**config.mk**
```make
export PLATFORM = ihp-sg13g2
export DESIGN_NAME = writeback_stage_flat
export DESIGN_NICKNAME = d
export VERILOG_FILES = /design/src/rtl/writeback_stage_if.sv /design/src/rtl/writeback_stage.sv /design/src/flat_wrapper.sv
export SDC_FILE = /design/constraint.sdc
export NUM_CORES = 1
export LEC_CHECK = 0
export BUFFER_PORTS_ARGS = -buffer_cell sg13g2_buf_1
export CELL_PAD_IN_SITES_DETAIL_PLACEMENT = 2
export CELL_PAD_IN_SITES_GLOBAL_PLACEMENT = 2
export CORE_ASPECT_RATIO = 0.8
export CORE_UTILIZATION = 30
export DETAILED_ROUTE_END_ITERATION = 8
export PLACE_DENSITY = 0.87
export SLEW_MARGIN = 20
export SYNTH_ARGS = -nofsm -noshare
export SYNTH_HDL_FRONTEND = slang
export SYNTH_SLANG_ARGS = --single-unit
```
**constraint.sdc**
```tcl
create_clock -name clk -period 1.1 [get_ports clk]
set_input_delay 0.055 -clock clk [delete_from_list [all_inputs] [get_ports clk]]
set_output_delay 0.055 -clock clk [all_outputs]
set_load 0.005 [all_outputs]
```
**src/rtl/writeback_stage_if.sv**
```systemverilog
// Memory-stage handshake plus register-file write port and forwarding bus of writeback_stage.
interface writeback_stage_if;
    logic       in_valid;
    logic       in_ready;
    logic [3:0] in_opcode;
    logic [2:0] in_rd;
    logic [7:0] in_alu;
    logic [7:0] in_mem;
    logic [7:0] in_imm;
    logic       RegWrite;
    logic [2:0] write_reg;
    logic [7:0] write_data;
    logic       fwd_valid;
    logic [2:0] fwd_reg;
    logic [7:0] fwd_data;

    modport master (
        output in_valid, in_opcode, in_rd, in_alu, in_mem, in_imm,
        input  in_ready, RegWrite, write_reg, write_data, fwd_valid, fwd_reg, fwd_data
    );

    modport slave (
        input  in_valid, in_opcode, in_rd, in_alu, in_mem, in_imm,
        output in_ready, RegWrite, write_reg, write_data, fwd_valid, fwd_reg, fwd_data
    );
endinterface

```
**src/rtl/writeback_stage.sv**
```systemverilog
// Final pipeline stage: 2-entry retire FIFO feeding the register-file write port and forwarding.
// Optional retire counter enabled by defining WB_RETIRE_COUNT_EN.
module writeback_stage #(
    parameter int unsigned DEPTH = 2,
    parameter int unsigned CNT_W = 16
) (
    input  logic             clk,
    input  logic             reset,
    writeback_stage_if.slave bus,
    input  logic             wb_hold,
    input  logic             flush,
    output logic [CNT_W-1:0] retire_count
);
    typedef struct packed {
        logic       wr;
        logic [2:0] rd;
        logic [7:0] data;
    } entry_t;

    entry_t     fifo_q [2];
    entry_t     enq_entry;
    entry_t     head;
    logic       wr_ptr_q, wr_ptr_d;
    logic       rd_ptr_q, rd_ptr_d;
    logic [1:0] count_q, count_d;
    logic       not_empty, push, pop;

    // Only the resolved result is stored; non-writing opcodes keep data at zero.
    always_comb begin
        enq_entry    = '0;
        enq_entry.rd = bus.in_rd;
        if (bus.in_opcode[3] == 1'b0) begin
            enq_entry.wr   = 1'b1;
            enq_entry.data = bus.in_alu;
        end else if (bus.in_opcode == 4'b1001) begin
            enq_entry.wr   = 1'b1;
            enq_entry.data = bus.in_mem;
        end else if (bus.in_opcode == 4'b1010) begin
            enq_entry.wr   = 1'b1;
            enq_entry.data = bus.in_imm;
        end
    end

    assign not_empty    = (count_q != 2'd0);
    assign bus.in_ready = (count_q < 2'(DEPTH));
    assign push         = bus.in_valid & bus.in_ready & ~flush;
    assign pop          = not_empty & ~wb_hold;
    assign head         = not_empty ? fifo_q[rd_ptr_q] : '0;

    assign bus.RegWrite   = pop & head.wr;
    assign bus.write_reg  = head.rd;
    assign bus.write_data = head.data;
    assign bus.fwd_valid  = head.wr;
    assign bus.fwd_reg    = head.rd;
    assign bus.fwd_data   = head.data;

    always_comb begin
        wr_ptr_d = wr_ptr_q;
        rd_ptr_d = rd_ptr_q;
        count_d  = count_q;
        if (flush) begin
            wr_ptr_d = 1'b0;
            rd_ptr_d = 1'b0;
            count_d  = 2'd0;
        end else begin
            if (push) wr_ptr_d = ~wr_ptr_q;
            if (pop)  rd_ptr_d = ~rd_ptr_q;
            count_d = count_q + {1'b0, push} - {1'b0, pop};
        end
    end

    always_ff @(posedge clk) begin
        if (!reset) begin
            wr_ptr_q <= 1'b0;
            rd_ptr_q <= 1'b0;
            count_q  <= 2'd0;
        end else begin
            wr_ptr_q <= wr_ptr_d;
            rd_ptr_q <= rd_ptr_d;
            count_q  <= count_d;
        end
    end

    // Storage needs no reset: empty entries are masked by count_q.
    always_ff @(posedge clk) begin
        if (push) fifo_q[wr_ptr_q] <= enq_entry;
    end

`ifdef WB_RETIRE_COUNT_EN
    logic [CNT_W-1:0] retire_cnt_q;

    always_ff @(posedge clk) begin
        if (!reset) begin
            retire_cnt_q <= '0;
        end else if (pop) begin
            retire_cnt_q <= retire_cnt_q + {{(CNT_W-1){1'b0}}, 1'b1};
        end
    end

    assign retire_count = retire_cnt_q;
`else
    assign retire_count = '0;
`endif
endmodule

```
**src/flat_wrapper.sv**
```systemverilog
// flat-port wrapper written by rule: the top's interface ports become plain ports
module writeback_stage_flat 
#(
    parameter int unsigned DEPTH = 2,
    parameter int unsigned CNT_W = 16
)
  (clk, reset, wb_hold, flush, retire_count, bus_in_valid, bus_in_opcode, bus_in_rd, bus_in_alu, bus_in_mem, bus_in_imm, bus_in_ready, bus_RegWrite, bus_write_reg, bus_write_data, bus_fwd_valid, bus_fwd_reg, bus_fwd_data);
  writeback_stage_if bus_i ();
  input  logic clk;
  input  logic reset;
  input  logic wb_hold;
  input  logic flush;
  output logic [CNT_W-1:0] retire_count;
  input wire logic [$bits(bus_i.in_valid)-1:0] bus_in_valid;
  input wire logic [$bits(bus_i.in_opcode)-1:0] bus_in_opcode;
  input wire logic [$bits(bus_i.in_rd)-1:0] bus_in_rd;
  input wire logic [$bits(bus_i.in_alu)-1:0] bus_in_alu;
  input wire logic [$bits(bus_i.in_mem)-1:0] bus_in_mem;
  input wire logic [$bits(bus_i.in_imm)-1:0] bus_in_imm;
  output wire logic [$bits(bus_i.in_ready)-1:0] bus_in_ready;
  output wire logic [$bits(bus_i.RegWrite)-1:0] bus_RegWrite;
  output wire logic [$bits(bus_i.write_reg)-1:0] bus_write_reg;
  output wire logic [$bits(bus_i.write_data)-1:0] bus_write_data;
  output wire logic [$bits(bus_i.fwd_valid)-1:0] bus_fwd_valid;
  output wire logic [$bits(bus_i.fwd_reg)-1:0] bus_fwd_reg;
  output wire logic [$bits(bus_i.fwd_data)-1:0] bus_fwd_data;
  assign bus_i.in_valid = bus_in_valid;
  assign bus_i.in_opcode = bus_in_opcode;
  assign bus_i.in_rd = bus_in_rd;
  assign bus_i.in_alu = bus_in_alu;
  assign bus_i.in_mem = bus_in_mem;
  assign bus_i.in_imm = bus_in_imm;
  assign bus_in_ready = bus_i.in_ready;
  assign bus_RegWrite = bus_i.RegWrite;
  assign bus_write_reg = bus_i.write_reg;
  assign bus_write_data = bus_i.write_data;
  assign bus_fwd_valid = bus_i.fwd_valid;
  assign bus_fwd_reg = bus_i.fwd_reg;
  assign bus_fwd_data = bus_i.fwd_data;
  writeback_stage #(.DEPTH(DEPTH), .CNT_W(CNT_W)) u_core (.clk(clk), .reset(reset), .bus(bus_i), .wb_hold(wb_hold), .flush(flush), .retire_count(retire_count));
endmodule
```
; After elaboration in Yosys (flattened, before gate mapping)
; Memories as Yosys holds them, arrays and structs flattened. A register that Yosys moved wholly into a read port is not among the register bits.
; Cells that the tools add are included.
[op_classes]
bitwise = 9
shifts = 0
mux = 11
n_lt_le_gt_ge = 1
div = 0
multipliers = 0
n_eq_ne = 2
add_sub_neg = 2
reduce_logical = 2
[op_table]
columns = op, n
row1 = $mux W8, 3
row2 = $mux W12, 1
row3 = $eq A4 B4 Y1 const B, 2
row4 = $mux W1, 7
row5 = $not A1 Y1, 5
row6 = $and A1 B1 Y1, 4
row7 = $add A2 B1 Y2, 1
row8 = $lt A2 B2 Y1 const B, 1
row9 = $reduce_bool A2 Y1, 1
row10 = $reduce_or A2 Y1, 1
row11 = $sub A2 B1 Y2, 1
[word_totals]
memories = 1
latchBits = 0
wordCells = 31
reg_bits = 4
in_bits = 36
rom_bits = 0
mem_bits_rw = 24
output_inout_bits = 41
[memory_table]
columns = memory, words, width, read_ports, rd_clocked_by_memory_dff, write_ports, line_no
row1 = u_core.fifo_q, 2, 12, 1, 1, 1, writeback_stage.sv:20  ; entry_t fifo_q [2];

; Depth between registers and ports, before layout
; Gate-level depths: netlist of the first run.
[depth]
depth_word = 5
mapped_depth = 5
mapped_depth_nobuf = 4

; Worst setup path before layout of the first run
; No wires, ideal clock.
[synth_timing]
path_type = register -> register
start = register u_core.count_q[1]
end = memory u_core.fifo_q[0][11] (netlist bit)
t_arrival_ns = 0.712
path_slack_ns = 0.266
required_time_ns = 0.978
setup_time_ns = 0.122
period_less_slack_ns = 0.834
path_buffers = 1
stages_incl_launch_ff = 5
path_cell_list = dfrbpq_1 nand2b_2 nor3_2 buf_8 mux2_1
[synth_via]
elab_chain_len = 5
[synth_rtl]
columns = element, line_no
row1 = start: declaration, writeback_stage.sv:25  ; logic [1:0] count_q, count_d;
row2 = start signal: assignment, writeback_stage.sv:80  ; count_q <= count_d;
row3 = $lt A2 B2 Y1, writeback_stage.sv:45  ; assign bus.in_ready = (count_q < 2'(DEPTH));
row4 = $and A1 B1 Y1 (2 in a row), writeback_stage.sv:46  ; assign push = bus.in_valid & bus.in_ready & ~flush;
row5 = $mux W1, writeback_stage.sv:86  ; if (push) fifo_q[wr_ptr_q] <= enq_entry;
row6 = $mux W1 (not written as such), writeback_stage.sv:86
row7 = end: declaration, writeback_stage.sv:20
; Every way passes these cells.

; Final worst setup path of the first run
[layout_timing]
start = register u_core.count_q[1]
end = memory u_core.fifo_q[1][6] (netlist bit)
; Same word-level chain as after synthesis.

==> run_results.csv, run 1 <==
group,metric,value,unit
sta,worst_slew_margin_rel,0.913,
place,gp_congestion,0.554,
clocking,tritoncts_num_sinks,29,
global_routing,antenna_violations_before_repair,0,
worst_hold_path,hold_path_class,"input pin to flop",
die,x_dimension_of_the_die,147,µm
die,ioPinCount,77,
yosys,synth.ff_latch_count,29,
cells_and_area,post_route_cells_drive_above_1_share,0.0676,
sta,fin_crit,1.03,ns
critical_path,r2r-start,"u_core.count_q[1]",
cells_and_area,diodes,0,
place,io_buffer_count,60,
critical_path,critical_path_arrival,1.12,ns
sta,clock.fmax,0.970,GHz
yosys,ys_top_cells_by_area,"sg13g2_dfrbpq_1 (47%), sg13g2_a21oi_1 (9.0%), sg13g2_buf_1 (7.2%), sg13g2_nor2_1 (5.8%), sg13g2_mux2_1 (5.4%)",
clocking,cts_tree,"built",
global_routing,grt.total_usage,0.0559,
routing,postRouteWirelength,7380,µm
cells_and_area,fill_cells,701,
critical_path,reg2reg_depth,5,
pwr,vdd.ir_drop.worst,6900,µV
routing,dr.pass1.iters,4,
sta,setup_viol,0,
cells_and_area,layout-area-overhead-vs-synth,24.0,%
global_routing,first_global_vias,1661,
critical_path,critPathMaxStageDelay,0.22,ns
sta,timing.clock.skew,0.00414,ns
outcome,run_status,"finished clean",
job,timing.max_cap.violations,0,
yosys,syn_inst,197,
yosys,synthDominantCellAreaShare,0.470,
worst_hold_path,worst_hold_path.endpoint,"u_core.fifo_q[1][9]",
worst_hold_path,beginning_of_the_worst_hold_path,"bus_in_rd[1]",
clocking,buffer_depth_of_the_longest_clock_path,2,
sta,final_hold_viol_count,0,
worst_hold_path,holdPathStages,2,
die,num_rows,23,
yosys,synth_comb_area_leader,"simple AND/OR/NAND/NOR gates",
place,dp_hpwl,6320,µm
critical_path,critPathLaunchType,"flop",
clocking,ctsHoldBuffers,0,
clocking,clkLatencyLatePin,0.22,ns
critical_path,setup.reg_to_reg.worst_slack,0.07,ns
critical_path,critical_path.max_fanout,8,
cells_and_area,multiInputGateArea,1240,µm²
pwr,power.leakage,0.378,µW
sta,slew_worst_pin,0.219,ns
critical_path,path_class,"flop to flop",
yosys,yosys.cell_types.count,22,
yosys,synth_area_leader_cell,"sg13g2_dfrbpq_1",
clocking,cts-root-buf,"sg13g2_buf_4",
cells_and_area,post-route-util,0.386,
yosys,postSynthAreaPerCell,15.4,µm²
routing,wl_per_cell,24.9,µm
yosys,yosysWarnings,1,
routing,avgViaCountPerCell,4.92,
yosys,mappedNetlistArea,3020,µm²
sta,post-route-period-util,0.937,
die,die_height,125,µm
critical_path,crit_path_cell_trace,"nand2b_2, nor3_2, buf_2, nor2_1, a21oi_1",
cells_and_area,most-common-layout-cells,"sg13g2_buf_1 (75), sg13g2_a21oi_1 (30), sg13g2_dfrbpq_1 (29), sg13g2_tiehi (29), sg13g2_nor2_1 (23)",
yosys,synth-compound-area-share,0.139,
sta,final.setup.worst_slack,0.0689,ns
routing,detail-route-antenna-nets,0,
sta,fanout_violations,0,
global_routing,global_route_wire_length_before_repair,11300,µm
yosys,multiplexer_share_of_the_synthesized_area,0.0540,
clocking,worst_setup_hold_path_clk_slew,0.04,ns
cells_and_area,final_common_cell,"sg13g2_buf_1",
critical_path,capture_instance_of_the_worst_register_to_register_path,"u_core.fifo_q[1][6]",
cells_and_area,register_area,1420,µm²
routing,routed-via-count,1456,
critical_path,worstPathBufferInverterCount,1,
sta,finalMaxSlewViolations,0,
yosys,post_synth_xor_area_fraction,0.00960,
cells_and_area,nNetsFinal,331,
die,design.core.area,9720,µm²
global_routing,largest_net_degree_at_the_start_of_global_routing,9,
clocking,h-tree-depth,3,
critical_path,critPathCaptureType,"flop",
die,start_util,0.311,
routing,drt_iter0_drc,66,
critical_path,cp_data_required_time,1.19,ns
die,die_area,18400,µm²
place,dpl-instance-area,3560,µm²
yosys,post_synth_and_or_nand_nor_area_fraction,0.208,
die,tapcell.inserted,0,
clocking,cts-buffers-inserted,9,
pwr,p_per_area,703,nW/µm²
yosys,seq_area_frac_synth,0.470,
cells_and_area,post-route-cell-area,3750,µm²
place,dpl_worst_slack,0.0550,ns
critical_path,cp_top_family,"simple AND/OR/NAND/NOR gates",
sta,fin_hold_ws,0.0459,ns
global_routing,globalRouteOverflowTotal,0,
routing,post-route-drc-count,0,
critical_path,cpMaxStageDelayCell,"sg13g2_dfrbpq_1",
-- Yosys cell counts, drive strengths merged --
master / instances
a21o: 1
a21oi: 30
a221oi: 8
a22oi: 1
buf: 36
dfrbpq: 29
inv: 3
mux2: 9
nand2: 20
nand2b: 18
nor2: 25
nor2b: 1
nor3: 11
o21ai: 1
tiehi: 1
tielo: 1
xnor2: 2
-- registers in the layout (all words and copies together), names as in the netlist, named ones only --
name             flops
u_core.count_q       2
u_core.fifo_q       24
u_core.rd_ptr_q      1
u_core.wr_ptr_q      1
-- through the flow --
step                power, µW  std cells  setup TNS [ns]
floorplan                1960        240               0
global placement         2050        280               0
detailed placement       2080        280               0
CTS                      2650        292               0
global route             2770        296         -0.0131
finish                   2640        296               0
-- cell families (layout without fill, tap and decap cells) --
group / count (synthesis) / count (layout)
xor gates and xnor gates: 2 / 2
muxes: 9 / 9
DFF: 29 / 29
AOI/OAI and AO/OA: 41 / 41
other: 2 / 45
buffers and inverters: 39 / 95
and+or+nand+nor: 75 / 75
-- worst max path at each step --
| stage | from | to | cells after the start |
|---|---|---|---|
| after CTS | u_core.count_q[1] | u_core.fifo_q[1][2] | 5 |
| after global routing | u_core.count_q[1] | u_core.fifo_q[1][6] | 5 |
| final | u_core.count_q[1] | u_core.fifo_q[1][6] | 5 |
| after detailed placement | u_core.count_q[1] | u_core.fifo_q[1][2] | 5 |
| after floorplan | u_core.count_q[1] | u_core.fifo_q[0][11] | 4 |
| after global placement | u_core.count_q[1] | u_core.fifo_q[1][10] | 4 |
-- report_power, final --
part / switching, µW / internal (µW)
clock: 267 / 307
combinational: 172 / 152
sequential: 70.9 / 1670
-- layout make-up --
cell class / count / share of cell area
clock buffer: 9 / 0.0348
tie: 45 / 0.0871
sequential: 29 / 0.379
clock inverter: 3 / 0.00435
inverter: 3 / 0.00435
multi-input combinational: 127 / 0.332
timing repair buffer: 80 / 0.159
-- layer usage --
| metal | part of all wire | wire (µm) | GRT usage | vias to the layer above |
|---|---|---|---|---|
| Metal2 | 0.54 | 4010 | 0.137 | 627 |
| Metal4 | 0.0061 | 45 | 0 | 2 |
| Metal5 | 0.00081 | 6 | 0 | - |
| Metal1 | - | - | - | 816 |
| Metal3 | 0.45 | 3320 | 0.0917 | 11 |
-- worst register-to-register path, stage delays in order (launching register included) --
cell	delay, ns
sg13g2_dfrbpq_1	0.22
sg13g2_nand2b_2	0.18
sg13g2_nor3_2	0.21
sg13g2_buf_2	0.18
sg13g2_nor2_1	0.06
sg13g2_a21oi_1	0.06
-- repair_timing --
| item | 4_1_cts | 5_1_grt |
|---|---|---|
| endpoints found under the setup margin | 6 | 18 |
| gates resized for setup | 2 | 3 |
| setup buffers | 0 | 4 |
| pin swaps | 0 | 2 |
Note: power is estimated with default switching activity, not from simulation.
==> run 2, diff against run 1 <==
- CTS_BUF_LIST: default -> sg13g2_buf_8
==> run_results.csv, run 2 (synthesized netlist as in run 1, its figures left out) <==
group,metric,value,unit
clocking,h-tree-depth,3,
cells_and_area,regs_by_ff_count,"u_core.fifo_q: 24 flops, u_core.count_q: 2 flops",
place,dpl_worst_slack,0.0550,ns
cells_and_area,final_common_cell,"sg13g2_buf_1",
routing,postRouteWirelength,7420,µm
sta,finalMaxSlewViolations,0,
sta,final.setup.worst_slack,0.0639,ns
place,dpl-instance-area,3560,µm²
worst_hold_path,holdPathStages,2,
routing,post-route-drc-count,0,
critical_path,setup.reg_to_reg.worst_slack,0.06,ns
job,timing.max_cap.violations,0,
sta,clock.fmax,0.965,GHz
worst_hold_path,worst_hold_path.endpoint,"u_core.fifo_q[1][9]",
critical_path,cp_data_required_time,1.15,ns
place,io_buffer_count,60,
critical_path,path_class,"flop to flop",
routing,detailroute.wirelength.metal4,73,µm
clocking,cts-buffers-inserted,9,
sta,fin_crit,1.04,ns
die,start_util,0.311,
clocking,ctsHoldBuffers,0,
global_routing,globalRouteOverflowTotal,0,
cells_and_area,post-route-util,0.392,
sta,final_hold_viol_count,0,
cells_and_area,largest_register_ff_count,24,
die,x_dimension_of_the_die,147,µm
routing,wl_per_cell,25.2,µm
critical_path,reg2reg_depth,4,
routing,avgViaCountPerCell,4.94,
die,design.core.area,9720,µm²
clocking,tritoncts_num_sinks,29,
cells_and_area,diodes,0,
outcome,run_status,"finished clean",
critical_path,capture_instance_of_the_worst_register_to_register_path,"u_core.fifo_q[0][11]",
place,dp_hpwl,6320,µm
sta,worst_slew_margin_rel,0.913,
cells_and_area,nNetsFinal,329,
pwr,totalPowerFinal,2990,µW
die,ioPinCount,77,
global_routing,first_global_vias,1674,
place,gp_congestion,0.554,
pwr,power.leakage,0.378,µW
critical_path,r2r-start,"u_core.count_q[1]",
cells_and_area,fill_cells,693,
critical_path,critPathLaunchType,"flop",
routing,dr_wl_metal3,3310,µm
routing,wirelength_metal2,4030,µm
sta,fanout_violations,0,
clocking,clkLatencyLatePin,0.17,ns
routing,drt_iter0_drc,65,
clocking,buffer_depth_of_the_longest_clock_path,2,
cells_and_area,post-route-cell-area,3810,µm²
global_routing,antenna_violations_before_repair,0,
die,die_area,18400,µm²
routing,routed-via-count,1451,
routing,dr.pass1.iters,4,
global_routing,largest_net_degree_at_the_start_of_global_routing,9,
sta,post-route-period-util,0.942,
critical_path,critical_path_arrival,1.08,ns
sta,timing.clock.skew,0.00204,ns
routing,detail-route-antenna-nets,0,
clocking,cts-root-buf,"sg13g2_buf_8",
global_routing,grt.total_usage,0.0571,
pwr,p_per_area,784,nW/µm²
critical_path,critical_path.max_fanout,8,
worst_hold_path,beginning_of_the_worst_hold_path,"bus_in_rd[1]",
die,tapcell.inserted,0,
clocking,cts_tree,"built",
global_routing,global_route_wire_length_before_repair,11500,µm
sta,slew_worst_pin,0.219,ns
critical_path,critPathCaptureType,"flop",
cells_and_area,post_route_cells_drive_above_1_share,0.0612,
pwr,vdd.ir_drop.worst,9030,µV
cells_and_area,largest_register,"u_core.fifo_q",
clocking,worst_setup_hold_path_clk_slew,0.03,ns
die,die_height,125,µm
sta,fin_tns_setup,0,ns
worst_hold_path,hold_path_class,"input pin to flop",
cells_and_area,layout-area-overhead-vs-synth,25.9,%
cells_and_area,most-common-layout-cells,"sg13g2_buf_1 (75), sg13g2_a21oi_1 (30), sg13g2_dfrbpq_1 (29), sg13g2_tiehi (29), sg13g2_nor2_1 (23)",
sta,setup_viol,0,
die,num_rows,23,
[run 2: cell count changes in the layout (fill, tap and decap cells not counted)]
| cell | previous run | this run |
|---|---|---|
| sg13g2_buf_4 | 10 | 0 |
| sg13g2_buf_8 | 0 | 9 |
| sg13g2_buf_2 | 4 | 3 |
[run 2: how the worst max path moves through the flow]
| stage | from | end | slack, ns | depth (start not counted) |
|---|---|---|---|---|
| floorplan | u_core.count_q[1] | u_core.fifo_q[0][11] | 0.27 | 4 |
| global placement | u_core.count_q[1] | u_core.fifo_q[1][10] | 0.11 | 4 |
| detailed placement | u_core.count_q[1] | u_core.fifo_q[1][2] | 0.06 | 5 |
| CTS | u_core.count_q[0] | bus_write_reg[1] | 0.04 | 5 |
| global route | u_core.count_q[1] | u_core.fifo_q[1][6] | -0.007 | 5 |
| finish | u_core.count_q[1] | u_core.fifo_q[0][11] | 0.06 | 4 |
[run 2: area by class of cell]
cell class,instances,area (µm²),share of cell area
tie cells,45,327,0.0858
clock buffers,9,212,0.0557
multi-input cells,127,1240,0.327
flip-flops and latches,29,1420,0.373
clock inverters,3,16.3,0.00429
repair buffers,78,572,0.150
inverters,3,16.3,0.00429
[run 2: per-stage QoR]
step | hold WS [ns] | std cells
3_5_place_dp | 0.273 | 280
6_report | 0.0965 | 294
3_3_place_gp | 0.269 | 280
5_1_grt | 0.0982 | 294
4_1_cts | 0.0950 | 292
2_1_floorplan | 0.139 | 240
[run 2: metal layers]
layer | vias to the layer above | GRT usage | part of all wire
Metal2 | 622 | 0.141 | 0.54
Metal4 | 0 | 0 | 0.0098
Metal5 | - | 0 | 0
Metal1 | 816 | - | -
Metal3 | 13 | 0.0931 | 0.45
[run 2: timing repair]
item,CTS,global route
resized for setup,0,2
setup buffers,0,2
endpoints found under the setup margin,0,13
[run 2: critical path, stage by stage (launching register included)]
cell and delay, ns:
sg13g2_dfrbpq_1 0.21, sg13g2_nand2b_2 0.18, sg13g2_nor3_2 0.14, sg13g2_buf_1 0.20
sg13g2_mux2_1 0.19
[run 2: report_power, final]
part	switching (µW)	total [µW]	internal (µW)
Combinational	172	321	149
Sequential	71.5	1740	1670
Clock	315	922	606
==> run 3, diff against run 2 <==
- SETUP_SLACK_MARGIN: default -> 0.5
==> run_results.csv, run 3 (synthesized netlist as in run 1, its figures left out) <==
group,metric,value,unit
outcome,run_status,"finished clean",
routing,routed-via-count,1552,
cells_and_area,fill_cells,648,
cells_and_area,post-route-util,0.442,
pwr,power_switching,651,µW
sta,post-route-period-util,0.863,
sta,timing.clock.skew,0.00424,ns
sta,final.setup.worst_slack,0.150,ns
die,num_rows,23,
global_routing,globalRouteOverflowTotal,0,
pwr,p_int,2500,µW
sta,finalMaxSlewViolations,0,
die,x_dimension_of_the_die,147,µm
critical_path,setup.reg_to_reg.worst_slack,0.15,ns
cells_and_area,diodes,0,
critical_path,critical_path_arrival,0.99,ns
global_routing,global_route_wire_length_before_repair,13000,µm
cells_and_area,regs_by_ff_count,"u_core.fifo_q: 24 flops, u_core.count_q: 2 flops",
pwr,p_per_area,732,nW/µm²
routing,dr.pass1.iters,4,
pwr,totalPowerFinal,3150,µW
critical_path,endpoint,"u_core.fifo_q[1][0]",
place,io_buffer_count,60,
global_routing,grt.total_usage,0.0660,
critical_path,cpMaxStageDelayCell,"sg13g2_dfrbpq_2",
critical_path,critPathLaunchType,"flop",
pwr,comb_power_share,0.140,
place,dpl_worst_slack,0.119,ns
worst_hold_path,hold_path_class,"input pin to flop",
cells_and_area,final_common_cell,"sg13g2_buf_1",
place,dp_hpwl,6100,µm
critical_path,r2r-start,"u_core.count_q[1]",
critical_path,reg2reg_depth,7,
critical_path,crit_path_cell_trace,"nand2b_2, nor3_2, buf_2, buf_8, buf_2, nor2_2, a21oi_1",
clocking,clkLatencyLatePin,0.17,ns
routing,avgViaCountPerCell,5.16,
die,die_height,125,µm
cells_and_area,nNetsFinal,336,
critical_path,capture_instance_of_the_worst_register_to_register_path,"u_core.fifo_q[1][0]",
clocking,buffer_depth_of_the_longest_clock_path,2,
routing,postRouteWirelength,8600,µm
routing,post-route-drc-count,0,
pwr,sequential_power_share,0.561,
sta,fin_crit,0.950,ns
cells_and_area,post-route-cell-area,4300,µm²
global_routing,largest_net_degree_at_the_start_of_global_routing,9,
sta,fin_tns_setup,0,ns
sta,worst_slew_margin_rel,0.855,
routing,detail-route-antenna-nets,0,
critical_path,cp_data_required_time,1.14,ns
clocking,tritoncts_num_sinks,29,
clocking,cts-buffers-inserted,9,
routing,drt_iter0_drc,68,
clocking,cts-root-buf,"sg13g2_buf_8",
sta,clock.fmax,1.05,GHz
sta,slew_worst_pin,0.364,ns
sta,rsz0062_at_grt,"true",
routing,wl_per_cell,28.6,µm
cells_and_area,largest_register,"u_core.fifo_q",
place,gp_congestion,0.555,
die,die_area,18400,µm²
cells_and_area,most-common-layout-cells,"sg13g2_buf_1 (52), sg13g2_tiehi (29), sg13g2_dfrbpq_1 (26)",
sta,setup_viol,0,
critical_path,worst_setup_path_startpoint,"u_core.count_q[1]",
pwr,p_sw_frac,0.207,
clocking,cts_tree,"built",
cells_and_area,largest_register_ff_count,24,
place,dpl-instance-area,3550,µm²
clocking,worst_setup_hold_path_clk_slew,0.03,ns
critical_path,worst_path_most_repeated_cell,"sg13g2_buf_2",
job,timing.max_cap.violations,0,
die,tapcell.inserted,0,
pwr,vdd.ir_drop.worst,14400,µV
clocking,h-tree-depth,3,
sta,final_hold_viol_count,0,
critical_path,critPathMaxStageDelay,0.19,ns
sta,fanout_violations,0,
pwr,power.leakage,0.362,µW
critical_path,critPathCaptureType,"flop",
critical_path,path_class,"flop to flop",
die,ioPinCount,77,
global_routing,antenna_violations_before_repair,0,
cells_and_area,layout-area-overhead-vs-synth,42.2,%
die,design.core.area,9720,µm²
critical_path,critical_path.max_fanout,5,
global_routing,first_global_vias,1791,
pwr,share_clk_of_total_power,0.299,
die,start_util,0.311,
cells_and_area,post_route_cells_drive_above_1_share,0.296,
## run 3: cell types whose count changed in the layout (fill, tap and decap cells not counted), sizes merged
cell,previous run,this run
buf,87,94
## run 3: worst min path at each step
stage            startpoint                    to  slack (ns)  depth (start not counted)
6_report       bus_in_rd[0]   u_core.fifo_q[1][8]        0.09                          2
2_1_floorplan       wb_hold          bus_RegWrite        0.14                          1
5_1_grt        bus_in_rd[0]   u_core.fifo_q[1][8]        0.09                          2
4_1_cts        bus_in_rd[0]   u_core.fifo_q[1][8]        0.09                          2
3_3_place_gp   bus_in_rd[2]  u_core.fifo_q[0][10]        0.27                          2
3_5_place_dp   bus_in_rd[0]   u_core.fifo_q[1][8]        0.27                          2
## run 3: layer usage
layer,GRT usage,up-vias,routed length [µm]
Metal5,0,-,0
Metal4,0,0,16
Metal3,0.104,8,3670
Metal2,0.167,720,4910
Metal1,-,824,-
## run 3: power groups by stage
stage | combinational [µW] | clock, µW | sequential [µW]
floorplan | 238 | 0 | 1730
global placement | 299 | 0 | 1750
detailed placement | 315 | 0 | 1750
CTS | 397 | 938 | 1760
global route | 493 | 1000 | 1780
finish | 440 | 941 | 1770
## run 3: per-stage QoR
step                      cells  hold slack [ns]
after floorplan             240            0.139
after global placement      278            0.267
after detailed placement    278            0.269
after CTS                   300           0.0893
after global routing        301           0.0889
final                       301           0.0929
## run 3: layout make-up
class                      instances  area [µm²]  share of cell area
tie                               45         327              0.0759
multi-input combinational        127        1430               0.332
timing repair buffer              85         876               0.204
clock inverter                     3        16.3             0.00380
clock buffer                       9         212              0.0494
sequential                        29        1430               0.332
inverter                           3        16.3             0.00380
## run 3: timing repair
| action | in CTS | in global routing |
|---|---|---|
| hold endpoints to repair | 0 | 0 |
| resized for setup | 56 | 30 |
| setup buffers | 10 | 1 |
| hold buffers | 0 | 0 |
| pin swaps | 3 | 3 |
| setup endpoints to repair | 53 | 54 |
## run 3: worst max-delay path, delay by kind of cell, from the launching register on
kind / cells / cell delay (ns)
and+or+nand+nor: 3 / 0.30
buffers and inverters: 3 / 0.28
DFF: 1 / 0.19
AOI/OAI and AO/OA: 1 / 0.05
